==> config.mk <==
export PLATFORM = asap7
export DESIGN_NAME = regfile_write_arbiter_flat
export DESIGN_NICKNAME = d
export VERILOG_FILES = /design/src/rtl/regfile_write_arbiter_if.sv /design/src/rtl/regfile_write_arbiter.sv /design/src/flat_wrapper.sv
export SDC_FILE = /design/constraint.sdc
export NUM_CORES = 1
export LEC_CHECK = 0
export BUFFER_PORTS_ARGS = -buffer_cell BUFx2_ASAP7_75t_R
export CORE_MARGIN = 0.5
export CORE_UTILIZATION = 40
export CORNER = TC
export CTS_CLUSTER_SIZE = 20
export DETAILED_ROUTE_END_ITERATION = 16
export GPL_ROUTABILITY_DRIVEN = 1
export PLACE_DENSITY = 0.69
export SYNTH_ARGS = -nofsm -noshare
export SYNTH_HDL_FRONTEND = slang
export SYNTH_SLANG_ARGS = --single-unit
==> constraint.sdc <==
# times in ps, capacitances in fF
create_clock -name clk -period 610 [get_ports clk]
set_clock_uncertainty 10 [all_clocks]
set_input_delay 91.5 -clock clk [delete_from_list [all_inputs] [get_ports clk]]
set_output_delay 91.5 -clock clk [all_outputs]
set_load 1 [all_outputs]
==> src/rtl/regfile_write_arbiter_if.sv <==
// -----------------------------------------------------------------------------
// regfile_write_arbiter_if
//   Bundles the two requester handshakes and the shared register-file write
//   port used by regfile_write_arbiter.
//
//   Requester port 0 (pipeline write-back):
//     wb_valid / wb_ready / wb_addr / wb_data
//   Requester port 1 (auxiliary unit):
//     aux_valid / aux_ready / aux_addr / aux_data
//   Register-file side (registered by the arbiter):
//     RegWrite / write_reg / write_data
//   Status:
//     busy : a holding buffer is occupied or a write is being issued
//
//   Modports:
//     master : the requester / register-file environment
//     slave  : the arbiter itself
// -----------------------------------------------------------------------------
interface regfile_write_arbiter_if #(
  parameter int DATA_W = 32,
  parameter int ADDR_W = 5
);

  // Port 0: pipeline write-back stage
  logic              wb_valid;
  logic              wb_ready;
  logic [ADDR_W-1:0] wb_addr;
  logic [DATA_W-1:0] wb_data;

  // Port 1: auxiliary unit
  logic              aux_valid;
  logic              aux_ready;
  logic [ADDR_W-1:0] aux_addr;
  logic [DATA_W-1:0] aux_data;

  // Shared register-file write port
  logic              RegWrite;
  logic [ADDR_W-1:0] write_reg;
  logic [DATA_W-1:0] write_data;

  // Activity indication
  logic              busy;

  modport master (
    output wb_valid, wb_addr, wb_data,
    output aux_valid, aux_addr, aux_data,
    input  wb_ready, aux_ready,
    input  RegWrite, write_reg, write_data, busy
  );

  modport slave (
    input  wb_valid, wb_addr, wb_data,
    input  aux_valid, aux_addr, aux_data,
    output wb_ready, aux_ready,
    output RegWrite, write_reg, write_data, busy
  );

endinterface : regfile_write_arbiter_if

==> src/rtl/regfile_write_arbiter.sv <==
// -----------------------------------------------------------------------------
// regfile_write_arbiter
//   Shares the single register-file write port between two requesters:
//     port 0 = pipeline write-back stage
//     port 1 = auxiliary unit (multi-cycle ALU / debug loader)
//   Each port owns a one-entry holding buffer behind a valid/ready handshake.
//   A round-robin arbiter drains one buffer per cycle into the registered
//   write-port outputs, so the register file sees at most one write per cycle
//   and contending ports alternate strictly.
//
//   Parameters:
//     DATA_W    : write data width
//     ADDR_W    : register index width
//     DROP_ZERO : 1 -> writes to register 0 are accepted and consumed but the
//                 write enable is never raised for them
//
//   Ports:
//     clk : rising-edge clock
//     rst : asynchronous active-high reset; discards buffered writes and
//           drops RegWrite immediately
//     bus : regfile_write_arbiter_if.slave (handshakes + write port + busy)
// -----------------------------------------------------------------------------
module regfile_write_arbiter #(
  parameter int DATA_W    = 32,
  parameter int ADDR_W    = 5,
  parameter bit DROP_ZERO = 1'b1
) (
  input  logic                      clk,
  input  logic                      rst,
  regfile_write_arbiter_if.slave    bus
);

  localparam int NUM_PORTS = 2;

  // ---------------------------------------------------------------------------
  // Helpers
  // ---------------------------------------------------------------------------

  // A buffered write is swallowed (consumed without a write enable) when it
  // targets the hard-wired zero register and dropping is enabled.
  function automatic logic is_dropped(input logic [ADDR_W-1:0] addr);
    return DROP_ZERO && (addr == {ADDR_W{1'b0}});
  endfunction

  // ---------------------------------------------------------------------------
  // State
  // ---------------------------------------------------------------------------
  logic [NUM_PORTS-1:0] buf_valid_r;
  logic [ADDR_W-1:0]    buf_addr_r [NUM_PORTS];
  logic [DATA_W-1:0]    buf_data_r [NUM_PORTS];
  logic                 last_grant_r;   // port that won the most recent grant

  logic                 reg_write_r;
  logic [ADDR_W-1:0]    write_reg_r;
  logic [DATA_W-1:0]    write_data_r;

  // ---------------------------------------------------------------------------
  // Combinational signals
  // ---------------------------------------------------------------------------
  logic [NUM_PORTS-1:0] req_valid_s;
  logic [ADDR_W-1:0]    req_addr_s [NUM_PORTS];
  logic [DATA_W-1:0]    req_data_s [NUM_PORTS];
  logic                 grant_valid_s;
  logic                 grant_id_s;
  logic [NUM_PORTS-1:0] drain_s;
  logic [NUM_PORTS-1:0] ready_s;
  logic [NUM_PORTS-1:0] accept_s;

  // Gather both requester ports into indexable form.
  always_comb begin
    req_valid_s[0] = bus.wb_valid;
    req_addr_s[0]  = bus.wb_addr;
    req_data_s[0]  = bus.wb_data;
    req_valid_s[1] = bus.aux_valid;
    req_addr_s[1]  = bus.aux_addr;
    req_data_s[1]  = bus.aux_data;
  end

  // Round-robin grant: a lone occupant wins outright; on a tie the port that
  // did not win last time is chosen, which makes contending ports alternate.
  always_comb begin
    grant_valid_s = 1'b0;
    grant_id_s    = 1'b0;
    case (buf_valid_r)
      2'b01: begin
        grant_valid_s = 1'b1;
        grant_id_s    = 1'b0;
      end
      2'b10: begin
        grant_valid_s = 1'b1;
        grant_id_s    = 1'b1;
      end
      2'b11: begin
        grant_valid_s = 1'b1;
        grant_id_s    = ~last_grant_r;
      end
      default: begin
        grant_valid_s = 1'b0;
        grant_id_s    = 1'b0;
      end
    endcase
  end

  // Ready/accept per port. A buffer that is being drained this edge can take a
  // new request in the same edge, which is what sustains one write per cycle.
  // Ready depends only on registered state, never on the incoming valid.
  always_comb begin
    drain_s  = '0;
    ready_s  = '0;
    accept_s = '0;
    for (int p = 0; p < NUM_PORTS; p++) begin
      if (grant_valid_s && (grant_id_s == 1'(p))) begin
        drain_s[p] = 1'b1;
      end else begin
        drain_s[p] = 1'b0;
      end
      ready_s[p]  = !buf_valid_r[p] || drain_s[p];
      accept_s[p] = req_valid_s[p] && ready_s[p];
    end
  end

  // Holding buffers: capture on accept, release on drain. When both happen in
  // the same edge the new request overwrites the entry whose old contents are
  // simultaneously being issued below.
  always_ff @(posedge clk or posedge rst) begin
    if (rst) begin
      buf_valid_r <= '0;
      buf_addr_r  <= '{default: '0};
      buf_data_r  <= '{default: '0};
    end else begin
      for (int p = 0; p < NUM_PORTS; p++) begin
        if (accept_s[p]) begin
          buf_valid_r[p] <= 1'b1;
          buf_addr_r[p]  <= req_addr_s[p];
          buf_data_r[p]  <= req_data_s[p];
        end else if (drain_s[p]) begin
          buf_valid_r[p] <= 1'b0;
        end
      end
    end
  end

  // Write-port issue: present the granted entry to the register file. Index
  // and data follow the granted entry even when it is dropped; only the enable
  // is suppressed. With no grant the index/data simply hold.
  // last_grant resets to port 1 so that port 0 wins the first tie.
  always_ff @(posedge clk or posedge rst) begin
    if (rst) begin
      reg_write_r  <= 1'b0;
      write_reg_r  <= {ADDR_W{1'b0}};
      write_data_r <= {DATA_W{1'b0}};
      last_grant_r <= 1'b1;
    end else if (grant_valid_s) begin
      reg_write_r  <= !is_dropped(buf_addr_r[grant_id_s]);
      write_reg_r  <= buf_addr_r[grant_id_s];
      write_data_r <= buf_data_r[grant_id_s];
      last_grant_r <= grant_id_s;
    end else begin
      reg_write_r  <= 1'b0;
    end
  end

  // ---------------------------------------------------------------------------
  // Outputs
  // ---------------------------------------------------------------------------
  assign bus.wb_ready   = ready_s[0];
  assign bus.aux_ready  = ready_s[1];
  assign bus.RegWrite   = reg_write_r;
  assign bus.write_reg  = write_reg_r;
  assign bus.write_data = write_data_r;
  assign bus.busy       = (|buf_valid_r) | reg_write_r;

endmodule : regfile_write_arbiter

==> src/flat_wrapper.sv <==
// flat-port wrapper written by rule: the top's interface ports become plain ports
module regfile_write_arbiter_flat 
#(
  parameter int DATA_W    = 32,
  parameter int ADDR_W    = 5,
  parameter bit DROP_ZERO = 1'b1
)
  (clk, rst, bus_wb_valid, bus_wb_addr, bus_wb_data, bus_aux_valid, bus_aux_addr, bus_aux_data, bus_wb_ready, bus_aux_ready, bus_RegWrite, bus_write_reg, bus_write_data, bus_busy);
  regfile_write_arbiter_if #(.DATA_W(DATA_W), .ADDR_W(ADDR_W)) bus_i ();
  input  logic clk;
  input  logic rst;
  input wire logic [$bits(bus_i.wb_valid)-1:0] bus_wb_valid;
  input wire logic [$bits(bus_i.wb_addr)-1:0] bus_wb_addr;
  input wire logic [$bits(bus_i.wb_data)-1:0] bus_wb_data;
  input wire logic [$bits(bus_i.aux_valid)-1:0] bus_aux_valid;
  input wire logic [$bits(bus_i.aux_addr)-1:0] bus_aux_addr;
  input wire logic [$bits(bus_i.aux_data)-1:0] bus_aux_data;
  output wire logic [$bits(bus_i.wb_ready)-1:0] bus_wb_ready;
  output wire logic [$bits(bus_i.aux_ready)-1:0] bus_aux_ready;
  output wire logic [$bits(bus_i.RegWrite)-1:0] bus_RegWrite;
  output wire logic [$bits(bus_i.write_reg)-1:0] bus_write_reg;
  output wire logic [$bits(bus_i.write_data)-1:0] bus_write_data;
  output wire logic [$bits(bus_i.busy)-1:0] bus_busy;
  assign bus_i.wb_valid = bus_wb_valid;
  assign bus_i.wb_addr = bus_wb_addr;
  assign bus_i.wb_data = bus_wb_data;
  assign bus_i.aux_valid = bus_aux_valid;
  assign bus_i.aux_addr = bus_aux_addr;
  assign bus_i.aux_data = bus_aux_data;
  assign bus_wb_ready = bus_i.wb_ready;
  assign bus_aux_ready = bus_i.aux_ready;
  assign bus_RegWrite = bus_i.RegWrite;
  assign bus_write_reg = bus_i.write_reg;
  assign bus_write_data = bus_i.write_data;
  assign bus_busy = bus_i.busy;
  regfile_write_arbiter #(.DATA_W(DATA_W), .ADDR_W(ADDR_W), .DROP_ZERO(DROP_ZERO)) u_core (.clk(clk), .rst(rst), .bus(bus_i));
endmodule
# Word level (Yosys, flattened, before mapping)
# Index checks and enable logic that the tools add are counted.
# op_classes
n_addsub,0
mul,0
div_mod_pow,0
eq_ne,3
n_shift,0
reduce_logical,14
bitwise_logic,4
magnitude_cmp,1
mux,15
# ops
operator,n
$mux 32,3
$mux 5,3
$mux 1,8
$logic_not 5->1,1
$eq 2x2->1 const B,2
$logic_and 1x1->1,4
$reduce_bool 2->1,2
$logic_not 1->1,3
$reduce_or 3->1,1
$eq 2x1->1 const B,1
$ge 2x2->1 const B,1
$logic_or 1x1->1,2
$not 1->1,2
$not 1->2,1
$pmux 1 s2,1
$reduce_or 2->1,1
$or 1x1->1,1
# totals
register_bits,115
romBits,0
latch_bits,0
n_memories,0
in_bits,78
output_inout_bits,41
ram_bits,0
word_cells,47

# Depth between registers and ports, before layout
# Gate-level depths: netlist of the first run.
# logic_depth
ltp_word,9
depth_mapped,7
mapped_depth_nobuf,4

# Worst setup path before layout of the first run
# OpenSTA, ideal clock, no wires.
# synth_timing
kind,reg2out
start,register u_core.buf_valid_r[1]
end,output bus_wb_ready
stages_incl_launch_ff,6
setup_slack_ps,318.8
t_required_ps,508.5
t_arrival_ps,189.7
n_path_buf,2
path_cell_list,DFFASRHQNx1 -> BUFx4f -> INVx1 -> NAND2x1 -> OR2x2 -> BUFx2
# synth_between
elab_chain_len,6
elab_cells_between_ends,10
cone_classes,eq/ne (3); mux (3); bitwise (1); reduce/logical (3)
# synth_lines
element,line_no,source
"start, declared",regfile_write_arbiter.sv:48,logic [NUM_PORTS-1:0] buf_valid_r;
"start signal, assigned",regfile_write_arbiter.sv:127,buf_valid_r <= '0;
"start signal, assigned by index",regfile_write_arbiter.sv:133,buf_valid_r[p] <= 1'b1;
"start signal, assigned by index",regfile_write_arbiter.sv:137,buf_valid_r[p] <= 1'b0;
$eq 2x1->1 or $eq 2x2->1 (tied branches),regfile_write_arbiter.sv:84,case (buf_valid_r)
$reduce_or 3->1 (no line) or $pmux 1 s2 (tied branches),-,
$mux 1 or $not 1->1 (tied branches),"regfile_write_arbiter.sv:84, regfile_write_arbiter.sv:112",
$logic_and 1x1->1 (*),regfile_write_arbiter.sv:112,if (grant_valid_s && (grant_id_s == 1'(p))) begin
$mux 1 (*),regfile_write_arbiter.sv:112,
$logic_or 1x1->1 (*),regfile_write_arbiter.sv:117,ready_s[p] = !buf_valid_r[p] || drain_s[p];
"end, declared",flat_wrapper.sv:18,output wire logic [$bits(bus_i.wb_ready)-1:0] bus_wb_ready;
# Mark *: on every way between the ends. The rest lies on a longest branch, timed or not.

# Final worst setup path of the first run
# layout_timing
start,register u_core.buf_valid_r[0]
end,"register u_core.write_data_r[2], in the netlist u_core.bus.write_data[2]"
# layout_between
elab_chain_len,6
elab_cells_between_ends,10
cone_classes,eq/ne (3); mux (5); bitwise (1); reduce/logical (1)
# layout_lines
element,line_no,source
$eq 2x2->1,regfile_write_arbiter.sv:84,
$pmux 1 s2,regfile_write_arbiter.sv:84,
$not 1->2 (implied by the code),regfile_write_arbiter.sv:156,write_data_r <= buf_data_r[grant_id_s];
$mux 32 (implied by the code) (3 in series),regfile_write_arbiter.sv:156,
"end signal, assigned",regfile_write_arbiter.sv:151,write_data_r <= {DATA_W{1'b0}};
"end signal, assigned",regfile_write_arbiter.sv:156,
"end, declared",regfile_write_arbiter.sv:55,logic [DATA_W-1:0] write_data_r;
# Several ways; a longest one is shown, not always the timed one. The select of a mux whose other input is x is not followed.
# A chain may end at the register's enable or synchronous reset.

==> results list, run 1 <==
- The share of total power dissipated in the clock network is 27.3%.
* Most frequent cell after synthesis: DFFASRHQNx1
- The first global-routing pass estimated 2511 um of wire.
- The final hold violation count came to 0.
* Syn Inst Count: 484
- For this block, the routed nets add up to 1575 um of wire.
- Post-detailed-route count of antenna-violating nets: 0
- Final cycle utilization of the critical path: 77.21%
- In the final timing run, aggregate negative setup slack is 0 ps.
* CTS clk-pin slew, worst paths: 14 ps
- Fraction of power consumed by sequential logic: 40.7%
- Area of the core: 197.1 um2
* Mapped Area: 79.48 um2
- Worst Path Class, Setup: reg2reg
- Measured in cells, the most critical reg-to-reg path has a length of 4.
- Arrival time at the worst endpoint: 519 ps
* Largest fanout on the critical path: 35
- P per Cell Area: 9911 nW/um2
- Element type at the critical path start: flop
- Across all hold checks on the routed design, the worst slack comes to 21.93 ps.
- The die is 15.10 um tall.
* Number of nets in the layout: 778
- Post-layout min period: 471.0 ps
- Dividing the detail-routed wire length by the instance count gives 1.930 um.
- Summed over all cells, the static leakage comes to 62.33 nW.
- Cells with a size suffix above 1 make up 37.64% of the layout.
- Max FFs per register: 64
- Across every metal layer, demand over resource in global routing totals 8.758%.
- At the worst endpoint, the required time is 658 ps.
* Category of the worst setup path capture point: flop
- Clock sink total: 115
* Post-cts hold buffer count: 0
- At the pin with the least slew margin, the transition time is 233.8 ps.
- At the later pin of the worst-skew pair, clock insertion delay measures 82 ps.
- Commonest cells in the synthesized netlist: DFFASRHQNx1, OA21x2, NAND2x1
* Number of port buffers: 118
* Total of warnings raised by yosys: 1
* Worst vdd ir: 0.002762 V
- Setup violations remaining at the end of the flow were counted as 0.
* Max-slew violation count: 0
- From left edge to right edge, the die measures 15.10 um.
- Summed over all nets, the switching power comes to 307.7 uW.
- In this run the deepest clock path goes through 2 buffers.
* Post-Synthesis Mean Instance Area: 0.1642 um2
- Of the total power, combinational logic draws 32.0%.
* Global-route track usage on M3: 17.38%
* Initial Util: 40.32%
- The congestion estimate from routability-driven global placement came to 0.5643.
- Outcome: finished, final reports clean
* Total number of vias: 5,410
- The number of antenna diodes in the final layout is 0.
- Site row count: 52
- Remaining max-slew budget at the tightest pin: 26.95%
* Portion of synthesized cell area occupied by the leading cell type: 54.85%
* Post-detailed-placement half-perimeter wirelength: 1090 um
* Most used flip-flop cell after synthesis: DFFASRHQNx1
- Fraction of power spent switching nets: 31.63%
* Top cell type by total area after synthesis: DFFASRHQNx1
- In the post-synthesis netlist, the biggest area contributors are DFFASRHQNx1, OA21x2, NAND2x1.
- Maxcap violations: 0
* Async S/R FF share, synth: 100.0%
* Area added between synthesis and finish: 23.52%
- RSZ-0062 raised after global routing: no
- Once the clock tree was built, the setup fixing pass inserted 0 buffers.
* CTS tree: built
* M4 capacity usage during global routing: 2.786%
- For this run, the slowest stage of the critical path takes 130 ps.
* Buffer cell driving the clock tree root: BUFx4
* Die area: 227.9 um2
* Internal cell power: 665.2 uW
* CTS H-Tree Depth: 4
- TritonCTS created 17 clock buffers.
* Register with the highest flop count: u_core.buf_data_r
* First-pass DRT Iterations: 4
- The share of the Yosys chip area taken by registers is 54.85%.
- The via count of the first global-routing pass came to 5,070.
- Slowest cell on the critical path: NOR2x1
* Io pins: 119
- The global routing stage identified its most utilized layer as M2.
- The number of different library cells used by synthesis comes to 24.
- Via count normalized by instance count: 6.630
- Once the clock tree was built, the resizer swapped 0 gates to a different size.
* Cell Chain, Critical Path: NOR2x2 -> NOR2x1 -> AO221x1 -> OAI21x1
* Highest achievable clock rate: 2.123 GHz
* Number of filler instances in the final layout: 994
* Number of register bits inferred by synthesis: 115
- Worst Hold Class: in2reg
* Global routing M2 resource utilization: 19.89%
- Largest net degree at the start of global routing: 79
- Worst hold path cell count: 2
* Number of violations reported at the end of detailed-routing iteration 0: 202
- Total gr overflow: 0
- DRC: 0
-- layout make-up --
class | instances | area [um2] | share of cell area, %
flip-flops and latches | 115 | 43.59 | 44.41
well taps | 104 | 3.033 | 3.089
multi-input cells | 283 | 29.77 | 30.33
clock buffers | 31 | 5.482 | 5.584
repair buffers | 124 | 9.302 | 9.476
tie cells | 115 | 5.030 | 5.124
inverters | 44 | 1.954 | 1.990
-- per-layer routing --
layer  up-vias  wire length, um
M1        1961                -
M4          81              149
M7           -                0
M5           0               52
M3         343              789
M2        3025              584
M6           0                0
-- power groups by stage --
stage          registers, mW  clock network (mW)  logic [mW]
4_1_cts                0.396               0.267       0.312
3_3_place_gp           0.399                   0       0.307
3_5_place_dp           0.400                   0       0.311
2_1_floorplan          0.385                   0       0.264
5_1_grt                0.401               0.276       0.327
6_report               0.396               0.265       0.311
-- critical path: cells and delay by family (launching register included) --
family	cells	cell delay (ps)
DFF	1	121
and+or+nand+nor	2	232
AOI/OAI and AO/OA	2	76
-- cells by family (layout without fill, tap and decap cells) --
kind of cell / Yosys count / count (layout) / share of synthesized area [%]
compound gates: 191 / 191 / 27.13
simple gates: 92 / 92 / 10.33
flops: 115 / 115 / 54.85
buf+inv: 85 / 199 / 7.632
other cells: 1 / 115 / 0.05504
-- cells in the final DEF, fill, tap and decap left out, types with 3 or more instances in the layout --
cell         netlist  layout
INVx1             44      43
DFFASRHQNx1      115     115
TIEHIx1            1     115
BUFx8              0       3
BUFx10             0      22
OAI22x1            7       7
BUFx2             28     123
AO221x1           30      30
OAI21x1           30      30
NAND2x1           77      77
OA21x2           105     105
AO21x1            15      15
BUFx3              3       3
BUFx6f             3       3
NOR2x1             7       7
-- through the flow --
stage | power [mW] | setup slack, ps | instance area (um2) | utilization (%) | instances
finish | 0.9730 | 139.0 | 98.17 | 49.80 | 816
global route | 1.005 | 126.0 | 98.17 | 49.80 | 816
CTS | 0.9758 | 145.7 | 98.17 | 49.80 | 816
detailed placement | 0.7112 | 144.7 | 92.69 | 47.02 | 785
global placement | 0.7063 | 157.0 | 92.69 | 47.02 | 785
floorplan | 0.6496 | 70.43 | 84.46 | - | 598
-- final timing paths --
check / start / end / slack, ps
worst max-delay path: u_core.buf_valid_r[0]$_DFFE_PP0P_ / u_core.bus.write_data[2]$_DFFE_PP0P_ / 139
worst min-delay path: bus_wb_data[9] / u_core.buf_data_r[41]$_DFFE_PP0P_ / 22
worst max register to register: u_core.buf_valid_r[0]$_DFFE_PP0P_ / u_core.bus.write_data[2]$_DFFE_PP0P_ / 139
max in group asynchronous: rst / u_core.buf_data_r[51]$_DFFE_PP0P_ / 422
worst min register to register: u_core.bus.write_data[13]$_DFFE_PP0P_ / u_core.bus.write_data[13]$_DFFE_PP0P_ / 46
min in group asynchronous: rst / u_core.buf_data_r[18]$_DFFE_PP0P_ / 29
Power figures use the tool's default switching activity.
==> inputs of run 2 (changes only) <==
ABC_AREA = 1   (was default)
clock period = 460 ps   (was 610 ps; I/O delays follow)
==> results list, run 2 <==
- Worst Path Class, Setup: reg2out
- The die outline width came to 14.85 um (-1.6%).
* Total setup violations reported at the end of the flow: 0 (unchanged)
- The largest individual stage delay along the critical path comes from the cell DFFASRHQNx1.
* Number of diodes: 0 (unchanged)
* P per Cell Area: 9456 nW/um2 (-4.6%)
- Post-detailed-route count of antenna-violating nets: 0 (unchanged)
- The post-cts sizing count is 0 (unchanged).
- The top cell types in the final layout, fill and taps aside, are BUFx2, DFFASRHQNx1, TIEHIx1.
- Worst vdd ir: 0.002948 V (+6.7%)
* Portion of synthesized cell area occupied by the leading cell type: 56.83% (+2.0 points)
- The routed length per instance is 1.771 um (-8.3%).
* Mapped Area: 76.71 um2 (-3.5%)
* DRC: 0 (unchanged)
- Highest achievable clock rate: 2.432 GHz
- The post-synthesis instance total was 482 (-0.41%).
- Most frequent cell after synthesis: DFFASRHQNx1
- Transition at the pin with the smallest max-transition slack: 256.7 ps (+22.98 ps)
* Wire length of the first global-routing pass: 2629 um (+4.7%)
* RSZ-0062 raised after global routing: no
* Total Neg Setup Slack: 0 ps (unchanged)
- The number of detailed-route iterations in the first pass is 4 (unchanged).
- The overall global routing resource usage was 9.230% (+0.47 points).
- In this run the clock root is driven by a BUFx4.
- The final hold violation count is 0 (unchanged).
* Async S/R FF share, synth: 100.0% (unchanged)
* Proportion of synthesized chip area in sequential cells: 56.83% (+2.0 points)
- Final cycle utilization of the critical path: 89.38%
- The buffer levels on the longest clock path came to 2 (unchanged).
- Category of the worst setup path capture point: primary output
* CTS tree: built
- Inserted Clock Buffers: 17 (unchanged)
- The commonest cells after synthesis are DFFASRHQNx1, NOR2x1, AO21x1.
- Hold Slack: 12.66 ps (-9.268 ps)
- The register clock-pin slew on the reported worst setup and hold paths was 16 ps (+2 ps).
- Largest net degree at the start of global routing: 75 (-5.1%)
- Detail Route M4 WL: 141 um (-5.4%)
- Post-detailed-routing wire length: 1590 um (+0.95%)
- In the synthesized netlist the dominant register cell turns out to be DFFASRHQNx1.
- Top cell type by total area after synthesis: DFFASRHQNx1
- Number of register bits inferred by synthesis: 115 (unchanged)
* Worst Hold Class: in2reg
- CTS H-Tree Depth: 4 (unchanged)
- The top-level I/O count is 119 (unchanged).
- Top post-synthesis cells by area: DFFASRHQNx1, NOR2x1, AO21x1
- Via count normalized by instance count: 6.149 (-7.3%)
- The largest fanout of any net on the critical path came to 22 (-37%).
- The number of setup buffers added after CTS came to 0 (unchanged).
* Leading cell type in the layout, fill and taps excluded: BUFx2
- The die area was 220.4 um2 (-3.3%).
* Delay of the slowest critical-path stage: 86 ps (-43 ps)
* Total number of vias: 5,522 (+2.1%)
- The signal on the critical path passes through AND2x2 -> BUFx6f -> NAND2x1 -> BUFx2.
- Number of port buffers: 118 (unchanged)
- Proportion of layout cells with a drive suffix above 1: 33.54% (-4.1 points)
- Number of nets in the layout: 861 (+11%)
* Clock sink total: 115 (unchanged)
- STA classifies the critical path startpoint as a flop.
* Maxcap violations: 0 (unchanged)
* Total of warnings raised by yosys: 1 (unchanged)
- Die span in y: 14.85 um (-1.6%)
- Static Leak: 63.11 nW (+1.2%)
- The M3 wire length was 783 um (-0.76%).
* Post-Synthesis Mean Instance Area: 0.1591 um2 (-3.1%)
* Vias in the first global route: 5,484 (+8.2%)
- Family with the most delay on the worst path: flip-flops
* Area added between synthesis and finish: 31.67%
- The total count of max-transition violations in the final report was 0 (unchanged).
- The required time of the critical path is 381 ps (-277 ps).
- Max FFs per register: 64 (unchanged)
* Outcome: finished, final reports clean
- The worst endpoint data arrival time was 332 ps (-187 ps).
- Post-layout min period: 411.1 ps
* Number of violations reported at the end of detailed-routing iteration 0: 199 (-1.5%)
- Area of the core: 189.6 um2 (-3.8%)
- Post-detailed-placement half-perimeter wirelength: 1084 um (-0.49%)
- The initial standard-cell utilization of the core was 40.45% (+0.14 points).
* Number of buffer and inverter stages on the critical path: 2 (+2)
- Placer's final routability congestion estimate: 0.5689 (+0.82%)
- Site row count: 51 (-1.9%)
* Post-cts hold buffer count: 76 (+76)
- The worst-skew pair later-pin latency was 83 ps (about the same).
- Number of distinct library cell variants in the gate-level netlist after synthesis: 22 (-8.3%)
- Counting flops per register, the top entry is u_core.buf_data_r.
- Remaining max-slew budget at the tightest pin: 19.77% (-7.2 points)
- Wire length the detailed router placed on M2: 622 um (+6.5%)
- The total congestion overflow after global routing came to 0 (unchanged).
[run 2: changes by cell type in the layout (fill, tap and decap cells not counted), moves of 12 or more]
| cell | previous run | this run |
|---|---|---|
| OR3x1 | 0 | 26 |
| AO21x1 | 15 | 82 |
| NAND2x1 | 77 | 3 |
| AOI22x1 | 0 | 26 |
| BUFx2 | 123 | 195 |
| AO221x1 | 30 | 6 |
| NOR2x1 | 7 | 85 |
| OAI21x1 | 30 | 7 |
| INVx1 | 43 | 55 |
| OA21x2 | 105 | 26 |
[run 2: cell families (layout without fill, tap and decap cells)]
family,count (synthesis),count (layout),synth area share [%]
DFF,115,115,56.83
buffers and inverters,92,292,8.268
and+or+nand+nor,125,125,14.58
AOI/OAI and AO/OA,149,149,20.26
other,1,115,0.05702
[run 2: per-layer routing]
layer | GRT usage, % | vias to the layer above | part of all wire, %
M1 | - | 2071 | -
M2 | 21.59 | 3055 | 39
M3 | 18.31 | 327 | 49
M4 | 2.807 | 69 | 8.9
M5 | 2.640 | 0 | 2.7
M6 | 0 | 0 | 0
M7 | 0 | - | 0
[run 2: worst reg2reg max path, stage by stage, from the launching register on]
cell and delay, ps:
DFFASRHQNx1 86, NOR2x2 21, BUFx3 49, AND2x4 37, INVx4 8, AND2x4 58
NOR2x1 99, AO21x1 29
[run 2: path summary, 6_finish.rpt]
| kind | startpoint | endpoint | slack [ps] | cells after the start |
|---|---|---|---|---|
| setup / recovery | u_core.buf_valid_r[0]$_DFFE_PP0P_ | bus_busy | 49 | 4 |
| hold / removal | bus_wb_data[6] | u_core.buf_data_r[38]$_DFFE_PP0P_ | 13 | 3 |
| setup reg to reg | u_core.buf_valid_r[0]$_DFFE_PP0P_ | u_core.buf_data_r[13]$_DFFE_PP0P_ | 56 | 7 |
| hold reg to reg | u_core.bus.write_data[24]$_DFFE_PP0P_ | u_core.bus.write_data[24]$_DFFE_PP0P_ | 49 | 1 |
| max in group asynchronous | rst | u_core.bus.write_data[2]$_DFFE_PP0P_ | 312 | 4 |
| min in group asynchronous | rst | u_core.buf_data_r[49]$_DFFE_PP0P_ | 14 | 3 |
[run 2: area by class of cell]
type | instances | area [um2]
inverters | 57 | 2.566
tie cells | 115 | 5.030
fillers | 1020 | 88.62
repair buffers | 203 | 15.09
clock buffers | 21 | 4.097
multi-input cells | 274 | 26.73
well taps | 102 | 2.974
clock inverters | 11 | 0.9185
flip-flops and latches | 115 | 43.59
[run 2: where the power goes]
part           switching (mW)  total (mW)  leakage (nW)  internal (mW)
registers              0.0469       0.380          19.9          0.333
clock network           0.131       0.324          7.10          0.193
logic                   0.128       0.251          36.1          0.124
[run 2: stage by stage]
| stage | worst slack, ps | area, um2 | total power, mW | instances | util (%) |
|---|---|---|---|---|---|
| final | 48.86 | 101.0 | 0.9551 | 898 | 53.26 |
| after global routing | 37.70 | 101.0 | 0.9883 | 898 | 53.26 |
| after CTS | 49.43 | 100.9 | 0.9603 | 897 | 53.23 |
| after detailed placement | 95.58 | 90.37 | 0.6248 | 789 | 47.66 |
| after global placement | 102.2 | 90.37 | 0.6216 | 789 | 47.66 |
| after floorplan | 161.1 | 81.71 | 0.5682 | 596 | - |
==> inputs of run 3 (changes only) <==
CELL_PAD_IN_SITES_DETAIL_PLACEMENT = 2   (was default)
CELL_PAD_IN_SITES_GLOBAL_PLACEMENT = 2   (was default)
CORE_UTILIZATION = 38   (was 40)
PLACE_DENSITY = 0.89   (was 0.69)
==> results list, run 3 (synthesis results as in run 2) <==
* Outcome: finished, final reports clean
* Internal cell power: 654.6 uW (+0.83%)
- The share of total power in the clock network is 34.1% (+0.2 points).
- Number of buffer and inverter stages on the critical path: 3 (+1)
- The power density over the cells came to 9617 nW/um2 (+1.7%).
- The number of detailed-route iterations in the first pass came to 2 (-2).
- Clock sink total: 115 (unchanged)
- Storage element area: 43.59 um2 (unchanged)
- The worst hold path terminates at u_core.buf_data_r[11]$_DFFE_PP0P_.
- Detail Route M4 WL: 145 um (+2.8%)
* Length of routed M3 wiring: 1130 um (+44%)
* Post-layout min period: 435.5 ps (+24.32 ps)
* Hold Slack: 7.690 ps (-4.969 ps)
* DRC: 0 (unchanged)
- The depth of the worst hold-timing path was 3 (unchanged).
* Leading cell type in the layout, fill and taps excluded: BUFx2
* RSZ-0062 raised after global routing: no
- Fraction of power spent switching nets: 32.90% (+0.88 points)
- Counting flops per register, the top entry is u_core.buf_data_r.
- Walking the worst path, the cells encountered are BUFx3 -> AND2x2 -> BUFx4f -> NAND2x1 -> BUFx2.
* Die span in y: 15.21 um (+2.4%)
- The required time of the critical path was 381 ps (about the same).
* Number of non-filler instances in the completed layout: 903 (+0.56%)
* Post-detailed-routing wire length: 2077 um (+31%)
* Design Power: 975.6 uW (+2.2%)
- Hold Fails Final Rpt: 0 (unchanged)
* Average detailed-routed wire length per instance: 2.300 um (+30%)
* Area added between synthesis and finish: 32.26%
* Switching pwr: 321.0 uW (+5.0%)
- Highest-count cells in the layout ignoring fill and taps: BUFx2, DFFASRHQNx1, TIEHIx1
* Area of the core: 198.6 um2 (+4.8%)
- Minimum setup slack after placement: 101.0 ps (+5.399 ps)
- Transition at the pin with the smallest max-transition slack: 244.1 ps (-12.67 ps)
* Finished Core Util: 51.07% (-2.2 points)
* Number of nets in the layout: 865 (+0.46%)
- Worst Hold Class: in2reg
* Fraction of power consumed by sequential logic: 39.2% (-0.6 points)
* Delay of the slowest critical-path stage: 83 ps (-3 ps)
- The sum of net half-perimeters after detailed placement is 1238 um (+14%).
- The top-level I/O count is 119 (unchanged).
- Startpoint of the most critical setup path: u_core.buf_valid_r[1]$_DFFE_PP0P_
- Post-route design area: 101.4 um2 (+0.45%)
- Multi-input gate area in the final layout: 26.73 um2 (unchanged)
- Number of filler instances in the final layout: 1,341 (+31%)
- The register clock-pin slew on the reported worst setup and hold paths came to 15 ps (about the same).
- Proportion of power drawn by combinational gates: 26.7% (+0.4 points)
* Vias in the first global route: 5,941 (+8.3%)
- Category of the worst setup path capture point: primary output
* Number of diodes: 0 (unchanged)
- The slowest stage of the critical path belongs to the cell DFFASRHQNx1.
- The number of port buffers is 118 (unchanged).
- Max FFs per register: 64 (unchanged)
- Worst-case clock buffer depth: 2 (unchanged)
- The worst setup slack for register-to-register paths was 100 ps (+44 ps).
- The worst-case headroom to the max-slew limit is 23.73% (+4.0 points).
- Wire length the detailed router placed on M2: 739 um (+19%)
* Post-detailed-route count of antenna-violating nets: 0 (unchanged)
* Worst vdd ir: 0.002538 V (-14%)
- The initial DRC count was 86 (-57%).
* Total gr overflow: 0 (unchanged)
- The worst register-to-register path begins at u_core.buf_valid_r[1]$_DFFE_PP0P_.
- Total setup violations reported at the end of the flow: 0 (unchanged)
- The worst setup path is launched from a flop.
- Total Neg Setup Slack: 0 ps (unchanged)
- CTS tree: built
- The total count of max-transition violations in the final report was 0 (unchanged).
* Initial Util: 38.62% (-1.8 points)
- Placed Cells incl. Taps: 795 (+0.76%)
- The deepest level of the CTS H-tree is 4 (unchanged).
- Maxcap violations: 0 (unchanged)
* Site row count: 52 (+2.0%)
- The worst endpoint data arrival time is 356 ps (+24 ps).
- Highest achievable clock rate: 2.296 GHz (-5.6%)
- The part of the cycle the worst path needs is 94.67% (+5.3 points).
* Inserted Clock Buffers: 17 (unchanged)
* Largest fanout on the critical path: 36 (+64%)
- Wire length of the first global-routing pass: 3188 um (+21%)
* Clock insertion delay at the later pin of the skew report: 88 ps (+4 ps)
- Die width: 15.21 um (+2.4%)
- The worst register-to-register path ends at u_core.bus.write_data[23]$_DFFE_PP0P_.
- The routed via count is 5,799 (+5.0%).
- Placed cell area: 90.78 um2 (+0.45%)
- Worst Path Class, Setup: reg2out
* Post-layout worst setup margin: 24.54 ps (-24.32 ps)
- The die area is 231.3 um2 (+4.9%).
* Number of buffers inserted to repair setup after CTS: 0 (unchanged)
* Family with the most delay on the worst path: buffers and inverters
* Buffer cell driving the clock tree root: BUFx4
- The routability congestion estimate from global placement came to 0.5393 (-5.2%).
- Largest net degree at the start of global routing: 51 (-32%)
- Via count normalized by instance count: 6.422 (+4.4%)
* Static Leak: 63.60 nW (+0.78%)
* Number of cells on the worst reg-to-reg path: 5 (-2)
- Proportion of layout cells with a drive suffix above 1: 33.79% (+0.25 points)
* Tot GR Track Use: 11.36% (+2.1 points)
- The worst hold path begins at bus_aux_data[11].
==> run 3: cell count changes in the layout (fill, tap and decap cells not counted) <==
| cell | delta |
|---|---|
| INVx4 | +2 |
| BUFx8 | -2 |
| BUFx3 | +3 |
| INVx3 | -3 |
| BUFx4f | +1 |
| BUFx10 | +2 |
==> run 3: routing by layer <==
layer  global-route usage, %  up-vias  share of wire, %
M4                     3.388       83               7.0
M2                     23.18     3303                36
M7                         0        -                 0
M5                     3.426        0               3.0
M1                         -     2078                 -
M6                         0        0                 0
M3                     25.26      335                54
==> run 3: what timing repair did <==
| item | CTS | global route |
|---|---|---|
| endpoints found under the hold margin | 76 | 4 |
| hold buffers | 76 | 1 |
| gates resized for setup | 0 | 2 |
| endpoints found under the setup margin | 0 | 1 |
==> run 3: area by class of cell <==
class | count | area share (%)
timing repair buffer | 207 | 15.25
sequential | 115 | 42.97
inverter | 57 | 2.529
tap | 104 | 2.989
clock buffer | 21 | 4.096
tie | 115 | 4.958
clock inverter | 10 | 0.8623
multi-input combinational | 274 | 26.34
==> run 3: power groups by stage <==
stage | registers (mW) | logic [mW] | clock network, mW
2_1_floorplan | 0.376 | 0.192 | 0
3_3_place_gp | 0.384 | 0.241 | 0
3_5_place_dp | 0.386 | 0.246 | 0
4_1_cts | 0.382 | 0.259 | 0.333
5_1_grt | 0.385 | 0.275 | 0.345
6_report | 0.382 | 0.261 | 0.333
==> run 3: worst max path at each step <==
stage                                            to  slack, ps  depth (start not counted)
floorplan           u_core.last_grant_r$_DFFE_PP1P_        161                          1
global placement                           bus_busy        103                          5
detailed placement                         bus_busy        101                          5
CTS                                        bus_busy          9                          5
global route                               bus_busy          9                          5
finish                                     bus_busy         25                          5
==> run 3: tightest hold or removal path: cells and delay by family <==
kind,cells,cell delay [ps]
AO/OA/AOI/OAI,1,19
buffers and inverters,2,32
